--- src/rtl/mux_select_sequencer_pkg.sv ---
// rtl/mux_select_sequencer_pkg.sv - shared state encoding, select geometry and one-hot helper
package mux_select_sequencer_pkg;

    localparam logic ST_IDLE = 1'b0;
    localparam logic ST_SCAN = 1'b1;
    localparam int   SEL_W   = 2;
    localparam int   NPOS    = 4;

    localparam logic [SEL_W-1:0] LAST_POS = SEL_W'(NPOS - 1);

    typedef enum logic {
        IDLE = ST_IDLE,
        SCAN = ST_SCAN
    } state_t;

    function automatic logic [NPOS-1:0] pos_onehot(input logic [SEL_W-1:0] pos);
        return NPOS'(1) << pos;
    endfunction

endpackage

--- src/rtl/mux_select_sequencer_dwell_timer.sv ---
// rtl/mux_select_sequencer_dwell_timer.sv - dwell counter with clear/enable and terminal count at DWELL-1
module dwell_timer #(
    parameter int DWELL = 1,
    parameter int CW    = 8
) (
    input  logic clk,
    input  logic rst_n,
    input  logic clr,
    input  logic en,
    output logic tc
);

    localparam logic [CW-1:0] TC_VAL = CW'(DWELL - 1);

    logic [CW-1:0] count;

    always_ff @(posedge clk or negedge rst_n) begin
        if (!rst_n) begin
            count <= '0;
        end else if (clr) begin
            count <= '0;
        end else if (en) begin
            count <= count + CW'(1);
        end
    end

    assign tc = (count == TC_VAL);

endmodule

--- src/rtl/mux_select_sequencer.sv ---
// rtl/mux_select_sequencer.sv - 4-position select scanner feeding the 4:1 mux / 2-to-4 decoder (option: SCAN_LOOP_EN)
module mux_select_sequencer
    import mux_select_sequencer_pkg::*;
#(
    parameter int DWELL = 1,
    parameter int CW    = 8
) (
    input  logic       clk,
    input  logic       rst_n,
    input  logic       load_valid,
    output logic       load_ready,
    input  logic [3:0] data_in,
    output logic       s0,
    output logic       s1,
    output logic [3:0] sel_onehot,
    output logic       bit_out,
    output logic       bit_valid,
    output logic       busy,
    output logic       done
);

    state_t            state;
    logic [SEL_W-1:0]  sel;
    logic [NPOS-1:0]   word;
    logic              done_r;
    logic              tc;
    logic              scanning;

    assign scanning = (state == SCAN);

    // Counter is held clear in IDLE so every scan starts from a fresh dwell.
    dwell_timer #(
        .DWELL (DWELL),
        .CW    (CW)
    ) u_dwell_timer (
        .clk   (clk),
        .rst_n (rst_n),
        .clr   (!scanning || tc),
        .en    (scanning),
        .tc    (tc)
    );

`ifdef SCAN_LOOP_EN
    assign load_ready = !scanning || (sel == LAST_POS && tc);
`else
    assign load_ready = !scanning;
`endif

    always_ff @(posedge clk or negedge rst_n) begin
        if (!rst_n) begin
            state  <= IDLE;
            sel    <= '0;
            word   <= '0;
            done_r <= 1'b0;
        end else begin
            done_r <= 1'b0;
            case (state)
                IDLE: begin
                    if (load_valid) begin
                        word  <= data_in;
                        sel   <= '0;
                        state <= SCAN;
                    end
                end
                SCAN: begin
                    if (tc) begin
                        if (sel != LAST_POS) begin
                            sel <= sel + SEL_W'(1);
                        end else begin
                            sel    <= '0;
                            done_r <= 1'b1;
`ifdef SCAN_LOOP_EN
                            if (load_valid) begin
                                word <= data_in;
                            end
`else
                            state <= IDLE;
`endif
                        end
                    end
                end
                default: state <= IDLE;
            endcase
        end
    end

    assign s0         = sel[0];
    assign s1         = sel[1];
    assign sel_onehot = scanning ? pos_onehot(sel) : '0;
    assign bit_out    = scanning & word[sel];
    assign bit_valid  = scanning;
    assign busy       = scanning;
    assign done       = done_r;

endmodule

--- config.mk ---
export PLATFORM = ihp-sg13g2
export DESIGN_NAME = mux_select_sequencer
export DESIGN_NICKNAME = d
export VERILOG_FILES = /design/src/rtl/mux_select_sequencer_pkg.sv /design/src/rtl/mux_select_sequencer_dwell_timer.sv /design/src/rtl/mux_select_sequencer.sv
export SDC_FILE = /design/constraint.sdc
export NUM_CORES = 1
export LEC_CHECK = 0
export BUFFER_PORTS_ARGS = -buffer_cell sg13g2_buf_2
export CAP_MARGIN = 25
export CORE_AREA = 24 24 87 90
export CTS_CLUSTER_SIZE = 4
export DETAILED_ROUTE_END_ITERATION = 10
export DIE_AREA = 0 0 111 114
export PLACE_DENSITY_LB_ADDON = 0.15
export SLEW_MARGIN = 5
export SYNTH_ARGS = -nofsm -noshare
export SYNTH_HDL_FRONTEND = slang
export SYNTH_HIERARCHICAL = 1
export SYNTH_SLANG_ARGS = --single-unit
export TNS_END_PERCENT = 100
--- constraint.sdc ---
create_clock -name clk -period 1.4 [get_ports clk]
set_clock_uncertainty 0.15 [all_clocks]
set_input_delay 0.14 -clock clk [delete_from_list [all_inputs] [get_ports clk]]
set_output_delay 0.14 -clock clk [all_outputs]
set_load 0.01 [all_outputs]
==> results of run 1 <==
-- stage by stage --
stage               total power, uW  instance area, um^2  worst slack, ps
floorplan                      1090                 1440              354
global placement               1230                 1580              289
detailed placement             1230                 1580              302
CTS                            1400                 1680              140
global route                   1460                 1680             31.4
finish                         1380                 1680              164
-- cells in the mapped netlist --
cell and count:
dfrbpq_1 16, o21ai_1 6, a21oi_1 4, inv_1 4, mux2_1 4, nand3_1 4, nor2_1 4, or3_1 4
xnor2_1 4, nand2_1 3, and2_1 2, and3_1 2, nand4_1 2, nor3_1 2, nor4_1 2, xor2_1 2
a21o_1 1, and4_1 1, buf_1 1, buf_4 1, buf_8 1, inv_2 1, mux4_1 1, nand2b_1 1
nor2_2 1
-- where the power goes --
group	switching, uW	internal (uW)
Combinational	166	218
Clock	92.8	70.5
Sequential	64.7	765
Total	324	1050
-- area by class of cell --
cell class,instances,area (um^2),area share (%)
Sequential cell,16,784,46.8
Timing Repair Buffer,25,240,14.3
Clock buffer,5,45.4,2.71
Inverter,5,29.0,1.73
Multi-Input combinational cell,50,579,34.5
-- worst min-delay path by stage --
stage                   startpoint                   to  slack [ps]  depth (start not counted)
2_1_floorplan                rst_n  bit_valid$_DFF_PN0_          90                          0
3_3_place_gp   word[0]$_DFFE_PN0P_  word[0]$_DFFE_PN0P_         160                          1
3_5_place_dp   word[0]$_DFFE_PN0P_  word[0]$_DFFE_PN0P_         160                          1
4_1_cts                 data_in[3]  word[3]$_DFFE_PN0P_           7                          2
5_1_grt                 data_in[3]  word[3]$_DFFE_PN0P_           4                          2
6_report                data_in[3]  word[3]$_DFFE_PN0P_          10                          2
-- timing repair --
action	4_1_cts	5_1_grt
endpoints found under the hold margin	3	0
setup endpoints to repair	0	0
hold buffers	3	0
resized for setup	0	0
-- flip-flops by register name (all words and copies together) (netlist names) --
name / count
u_dwell_timer/count: 8
word: 4
sel: 2
bit_valid: 1
done: 1
-- layer usage --
| metal | up-vias | share of wire (%) | wire length (um) |
|---|---|---|---|
| Metal3 | 4 | 42 | 1050 |
| Metal4 | 0 | 0.48 | 12 |
| Metal5 | - | 0 | 0 |
| Metal2 | 246 | 57 | 1420 |
| Metal1 | 327 | - | - |
-- worst reg2reg max path, stage delays in order (launching register included) --
cell,delay [ps]
dfrbpq_1,260
nand4_1,160
buf_1,170
or3_1,170
a21oi_1,70
-- logic make-up after synthesis --
kind of cell	after synthesis
mux	5
simple gates	28
buf+inv	8
flops	16
xor+xnor	6
compound gates	11
==> flow_metrics.tcl, run 1 <==
set metrics [dict create \
    crit_slowest_cell "dfrbpq_1" \
    gr-usage-metal2_pct 7.25 \
    synth_area_leaders "dfrbpq_1 55%, mux2_1 5.1%, xnor2_1 4.0%, o21ai_1 3.8%, or3_1 3.5%" \
    slew_violations 0 \
    initial_core_util_pct 37.8 \
    cts_setup_buffers 0 \
    start_kind "flop" \
    place_inst 93 \
    synthMuxAreaShare_pct 7.70 \
    relSlewSlack_pct 90.6 \
    worstPathCellList "buf_1, inv_2, nor3_1, buf_2" \
    coreArea_mm2 0.00380 \
    ys_seq_area_share_pct 54.5 \
    criticalPathCategory "reg -> out" \
    ios 18 \
    die_area_mm2 0.0127 \
    rsz0062_at_grt "false" \
    die_w_um 111 \
    crit_cells 4 \
    wirelength_um 2490 \
    gp_congestion 0.478 \
    drive_above_1_share_pct 23.8 \
    syn-num-nets 81 \
    synth_comb_area_leader "simple AND/OR/NAND/NOR gates" \
    cts.sink_count 16 \
    syn_to_final_growth_pct 16.7 \
    hold_ws_ps 12.8 \
    vias 577 \
    worstSkewPairLatency_ps 180 \
    syn_avg_cell_area_um2 19.4 \
    synth_top_area_share_pct 54.5 \
    endpoint_kind "output port" \
    grt_util_metal4_pct 0 \
    path_buf_inv 3 \
    finalHoldViolCount 0 \
    cts_htree_levels 2 \
    final_nets 110 \
    reg2reg_depth 4 \
    r2r_start "bit_valid$_DFF_PN0_" \
    grtUsageTotal_pct 2.97 \
    final_common_cell "buf_2" \
    num_antenna_cells 0 \
    setup_viol 0 \
    power.leakage_uw 0.138 \
    reg2reg_to "u_dwell_timer/count[5]$_DFFE_PN0P_" \
    synthSimpleGateAreaFrac_pct 19.3 \
    worst-path-max-fanout 8 \
    cts.reportedPaths.clkPinSlew_ps 50 \
    drv_cap 0 \
    worst_pin_slew_ps 236 \
    portBuffers 17 \
    grt_first_pass_wirelength_um 3840 \
    metal3_usage_pct 4.94 \
    cts_tree "built" \
    first_pass_iters 4 \
    clockBufferDepth 2 \
    post_drt_wl_per_cell_um 24.6 \
    first_iter_violations 28 \
    yosys.area.top_type "dfrbpq_1" \
    busiest_layer "Metal2" \
    synthCells 74 \
    synthXorXnorAreaFrac_pct 6.06 \
    ff2ff_setup_slack_ps 280 \
    outcome "complete, no violations" \
    num_rows 16 \
    fin_crit_sh_pct 88.3 \
    setup.worst_path.start "bit_valid$_DFF_PN0_" \
    fin_util_pct 44.1 \
    stdcell_count 101 \
    grt_max_degree 9 \
    dieHeight_um 114 \
    root_buffer "buf_2" \
    hpwl_um 1900 \
    min_period_ps 1240 \
    drc_errors 0 \
    first_global_vias 599 \
    critPathTopFamily "buffers and inverters" \
    synth_cell_type_count 25 \
    yosysWarningCount 4 \
    n_tap_cell 0 \
    synth_compound_area_share_pct 7.20 \
    synth-seq-cells 16 \
    tns_ps 0 \
    slowest_delay_ps 260 \
    antenna_found_initial 0 \
    vias_per_cell 5.71 \
    num-fill-cells 242 \
    hold_path.class "in -> reg" \
    required_ps 1110 \
    cp.arrival_ps 950 \
    netlist_area_mm2 0.00144 \
    max_freq_ghz 0.809 \
    antenna_left 0 \
    numCtsBuffers 5 \
    drv_fanout 0 \
    crit_end "sel_onehot[2]" \
    p_per_area_mw_per_mm2 822 \
    irDropWorstVdd_mv 6.64 \
    gr-total-overflow 0 \
    layout_common_cells "22 x buf_2, 16 x dfrbpq_1, 6 x o21ai_1, 5 x buf_1" \
]
(Power assumes the default switching activity.)
==> inputs of run 2 (changes only) <==
--- a/config.mk
+++ b/config.mk
@@ -6,12 +6,13 @@
 export NUM_CORES = 1
 export LEC_CHECK = 0
 export BUFFER_PORTS_ARGS = -buffer_cell sg13g2_buf_2
-export CAP_MARGIN = 25
+export CAP_MARGIN = 20
 export CORE_AREA = 24 24 87 90
 export CTS_CLUSTER_SIZE = 4
 export DETAILED_ROUTE_END_ITERATION = 10
 export DIE_AREA = 0 0 111 114
 export PLACE_DENSITY_LB_ADDON = 0.15
+export RECOVER_POWER = 50
 export SLEW_MARGIN = 5
 export SYNTH_ARGS = -nofsm -noshare
 export SYNTH_HDL_FRONTEND = slang
==> run 2 against run 1 <==
Net effect:
- cell area fell by 0.76%
- sequential share of layout area rose by 0.36 points
- register-to-register slack barely moved
- die area did not move
- power fell by 1.0%
- non-clock buffer count did not move
- clock power barely moved
- critical path type unchanged
- critical endpoint unchanged
==> flow_metrics.tcl, run 2 (synthesis results as in run 1) <==
set metrics [dict create \
    outcome "complete, no violations" \
    slowest_delay_ps 250 \
    post_drt_wl_per_cell_um 24.5 \
    vias 578 \
    hold_buffers 3 \
    final_common_cell "buf_2" \
    regMostFlops "u_dwell_timer/count" \
    setup_viol 0 \
    cts_resized 0 \
    wl_metal3_um 1060 \
    first_global_vias 599 \
    min_period_ps 1220 \
    tns_ps 0 \
    dieHeight_um 114 \
    grtUsageTotal_pct 2.97 \
    numCtsBuffers 5 \
    cts_tree "built" \
    root_buffer "buf_2" \
    drt-metal2-wl_um 1400 \
    seqCellArea_um2 784 \
    antenna_found_initial 0 \
    num_antenna_cells 0 \
    whs_path_depth 2 \
    multi_input_area_um2 575 \
    gr-total-overflow 0 \
    drv_fanout 0 \
    clockBufferDepth 2 \
    endpoint_kind "output port" \
    crit_slowest_cell "dfrbpq_1" \
    finalHoldViolCount 0 \
    antenna_left 0 \
    drv_cap 0 \
    worst-path-max-fanout 8 \
    layout_common_cells "17 x buf_2, 16 x dfrbpq_1, 10 x buf_1, 6 x o21ai_1, 5 x nor2_1" \
    final_nets 110 \
    irDropWorstVdd_mv 4.41 \
    vias_per_cell 5.72 \
    num_rows 16 \
    wirelength_um 2480 \
    cp.arrival_ps 930 \
    cts_setup_buffers 0 \
    crit_cells 4 \
    worstPathCellList "buf_1, inv_2, nor3_1, buf_2" \
    die_w_um 111 \
    ios 18 \
    power.leakage_uw 0.138 \
    max_freq_ghz 0.817 \
    drc_errors 0 \
    required_ps 1110 \
    hold_path.class "in -> reg" \
    relSlewSlack_pct 90.5 \
    portBuffers 17 \
    p_per_area_mw_per_mm2 820 \
    gp_congestion 0.478 \
    syn_to_final_growth_pct 15.8 \
    fin_crit_sh_pct 87.4 \
    die_area_mm2 0.0127 \
    cts_htree_levels 2 \
    hpwl_um 1900 \
    num-fill-cells 244 \
    path_buf_inv 3 \
    grt_first_pass_wirelength_um 3840 \
    first_iter_violations 23 \
    worst_pin_slew_ps 239 \
    start_kind "flop" \
    worstSkewPairLatency_ps 180 \
    cts.reportedPaths.clkPinSlew_ps 50 \
    initial_core_util_pct 37.8 \
    cts.sink_count 16 \
    rsz0062_at_grt "false" \
    reg2reg_depth 4 \
    coreArea_mm2 0.00380 \
    metal4RoutedLength_um 10 \
    top_regs "u_dwell_timer/count (8), word (4), sel (2)" \
    slew_violations 0 \
    criticalPathCategory "reg -> out" \
    largest_reg_flops 8 \
    critPathTopFamily "buffers and inverters" \
    n_tap_cell 0 \
    grt_max_degree 9 \
    hold_ws_ps 12.9 \
    first_pass_iters 4 \
    drive_above_1_share_pct 17.8 \
]
[run 2: cell count changes in the layout (fill, tap and decap cells not counted)]
cell / before / now
buf_1: 5 / 10
nor2_2: 1 / 0
nor2_1: 4 / 5
buf_2: 22 / 17
[run 2: metal layers]
metal,vias up,global-route usage (%),part of all wire (%)
Metal1,327,-,-
Metal2,247,7.25,57
Metal3,4,4.94,43
Metal4,0,0,0.40
Metal5,-,0,0
[run 2: per-stage QoR]
| step | worst slack, ps | total power, uW | util, % | std cells | area, um^2 |
|---|---|---|---|---|---|
| 6_report | 176 | 1360 | 43.8 | 101 | 1660 |
| 5_1_grt | 46.6 | 1450 | 43.8 | 101 | 1660 |
| 3_5_place_dp | 302 | 1230 | 41.6 | 93 | 1580 |
| 4_1_cts | 140 | 1400 | 44.1 | 101 | 1680 |
| 2_1_floorplan | 354 | 1090 | - | 74 | 1440 |
| 3_3_place_gp | 289 | 1230 | 41.6 | 93 | 1580 |
[run 2: path summary, 6_finish.rpt]
path                                startpoint                                 end  slack, ps
max                        bit_valid$_DFF_PN0_                       sel_onehot[2]        180
min                                 data_in[3]                 word[3]$_DFFE_PN0P_         10
max reg2reg                bit_valid$_DFF_PN0_  u_dwell_timer/count[5]$_DFFE_PN0P_        290
min reg2reg                word[0]$_DFFE_PN0P_                 word[0]$_DFFE_PN0P_        170
max in group asynchronous                rst_n                  sel[1]$_DFFE_PN0P_        720
min in group asynchronous                rst_n  u_dwell_timer/count[3]$_DFFE_PN0P_         90
[run 2: report_power, final]
| group | internal [uW] | switching (uW) |
|---|---|---|
| clock | 70.5 | 92.8 |
| sequential | 765 | 63.2 |
| combinational | 207 | 165 |
[run 2: worst reg2reg max path: cells and delay by family (launching register included)]
family,cells,stage delay [ps]
buf+inv,1,170
simple gates,2,330
flops,1,250
compound gates,1,70
[run 2: area by class of cell]
class                           instances  area share (%)
Inverter                                5            1.74
Timing Repair Buffer                   25            13.8
Multi-Input combinational cell         50            34.6
Clock buffer                            5            2.73
Sequential cell                        16            47.1
==> inputs of run 3 (changes only) <==
--- a/config.mk
+++ b/config.mk
@@ -5,12 +5,12 @@
 export SDC_FILE = /design/constraint.sdc
 export NUM_CORES = 1
 export LEC_CHECK = 0
-export BUFFER_PORTS_ARGS = -buffer_cell sg13g2_buf_2
 export CAP_MARGIN = 20
 export CORE_AREA = 24 24 87 90
 export CTS_CLUSTER_SIZE = 4
 export DETAILED_ROUTE_END_ITERATION = 10
 export DIE_AREA = 0 0 111 114
+export DONT_BUFFER_PORTS = 1
 export PLACE_DENSITY_LB_ADDON = 0.15
 export RECOVER_POWER = 50
 export SLEW_MARGIN = 5
==> run 3 against run 2 <==
Net effect:
- sequential cell count unchanged
- power decreased by 4.8%
- worst setup slack better by 4.0 ps
- die area stayed put
- sequential share of layout area is 2.4 points higher
- cell count decreased by 12%
==> flow_metrics.tcl, run 3 (synthesis results as in run 1) <==
set metrics [dict create \
    outcome "complete, no violations" \
    endpoint_kind "output port" \
    tns_ps 0 \
    wirelength_um 2410 \
    relSlewSlack_pct 87.2 \
    drv_cap 0 \
    post_drt_wl_per_cell_um 27.1 \
    wl_metal3_um 1040 \
    layout_common_cells "16 x dfrbpq_1, 6 x o21ai_1, 6 x buf_2, 6 x buf_1, 6 x dlygate4sd3_1" \
    required_ps 1110 \
    cp.arrival_ps 930 \
    vias_per_cell 6.44 \
    vias 573 \
    slew_violations 0 \
    critPathTopFamily "buffers and inverters" \
    initial_core_util_pct 37.8 \
    syn_to_final_growth_pct 10.2 \
    final_nets 98 \
    portBuffers 0 \
    final_area_mm2 0.00158 \
    hold_path.class "reg -> reg" \
    irDropWorstVdd_mv 2.66 \
    num_antenna_cells 0 \
    largest_reg_flops 8 \
    cts.reportedPaths.clkPinSlew_ps 60 \
    criticalPathCategory "reg -> out" \
    first_pass_iters 4 \
    hpwl_um 1750 \
    drv_fanout 0 \
    gp_congestion 0.471 \
    p_per_area_mw_per_mm2 819 \
    num_rows 16 \
    final_common_cell "dfrbpq_1" \
    clockBufferDepth 2 \
    hold_ws_ps 173 \
    drive_above_1_share_pct 7.87 \
    dieHeight_um 114 \
    first_global_vias 568 \
    slowest_delay_ps 260 \
    worst-path-max-fanout 8 \
    power.leakage_uw 0.146 \
    worstSkewPairLatency_ps 180 \
    cts_htree_levels 2 \
    cts_setup_buffers 0 \
    finalPower_uw 1300 \
    min_period_ps 1220 \
    die_area_mm2 0.0127 \
    fin_crit_sh_pct 87.1 \
    grt_max_degree 17 \
    drc_errors 0 \
    finalHoldViolCount 0 \
    regMostFlops "u_dwell_timer/count" \
    worst_pin_slew_ps 321 \
    rsz0062_at_grt "false" \
    dp_slack_ps 228 \
    dpl_cell_area_mm2 0.00143 \
    die_w_um 111 \
    cts.sink_count 16 \
    numCtsBuffers 5 \
    layout_setup_ws_ps 180 \
    worstPathCellList "buf_2, inv_2, nor3_1" \
    n_tap_cell 0 \
    drt-metal2-wl_um 1360 \
    antenna_left 0 \
    top_regs "u_dwell_timer/count (8), word (4), sel (2)" \
    gr-total-overflow 0 \
    grt_first_pass_wirelength_um 3760 \
    root_buffer "buf_2" \
    max_freq_ghz 0.820 \
    path_buf_inv 2 \
    antenna_found_initial 0 \
    crit_slowest_cell "dfrbpq_1" \
    grtUsageTotal_pct 2.89 \
    cts_tree "built" \
    setup_viol 0 \
    ios 18 \
    start_kind "flop" \
    coreArea_mm2 0.00380 \
    metal4RoutedLength_um 10 \
    first_iter_violations 56 \
]
run 3: changes by cell type in the layout (fill, tap and decap cells not counted), sizes merged:
cell,before,now
buf,27,12
dlygate4sd3,3,6
run 3: what timing repair did:
item,CTS,global route
hold buffers,6,0
setup endpoints to repair,0,2
resized for setup,0,1
hold endpoints to repair,22,0
run 3: where the power goes:
| group | switching (uW) | internal (uW) |
|---|---|---|
| Sequential | 67.8 | 764 |
| Clock | 102 | 70.7 |
| Combinational | 141 | 151 |
| Total | 311 | 986 |
run 3: final timing paths:
check | from | end | slack (ps) | cells past startpoint
setup / recovery | bit_valid$_DFF_PN0_ | sel_onehot[2] | 180 | 3
hold / removal | word[0]$_DFFE_PN0P_ | word[0]$_DFFE_PN0P_ | 170 | 1
setup reg to reg | bit_valid$_DFF_PN0_ | u_dwell_timer/count[6]$_DFFE_PN0P_ | 220 | 4
hold reg to reg | word[0]$_DFFE_PN0P_ | word[0]$_DFFE_PN0P_ | 170 | 1
max in group asynchronous | rst_n | word[1]$_DFFE_PN0P_ | 210 | 3
min in group asynchronous | rst_n | sel[1]$_DFFE_PN0P_ | 330 | 1
run 3: final cells by class:
class                   instances  area (um^2)
multi-input cells              50          575
clock buffers                   5         45.4
inverters                       5         29.0
repair buffers                 13          151
fillers                       234         2220
flip-flops and latches         16          784
run 3: stage by stage:
step | cells | util [%]
6_report | 89 | 41.7
3_3_place_gp | 76 | 37.5
3_5_place_dp | 76 | 37.5
4_1_cts | 87 | 41.3
2_1_floorplan | 74 | -
5_1_grt | 89 | 41.7
run 3: worst reg2reg max path, delay by kind of cell (launching register included):
family          cells  stage delay (ps)
buf+inv             1              150
flops               1              260
simple gates        1              330
compound gates      2              170
run 3: metal layers:
metal   vias up  track usage (%)  share of wire [%]
Metal1      306                -                  -
Metal2      260             7.56                 56
Metal3        7             4.43                 43
Metal4        0                0               0.41
Metal5        -                0                  0
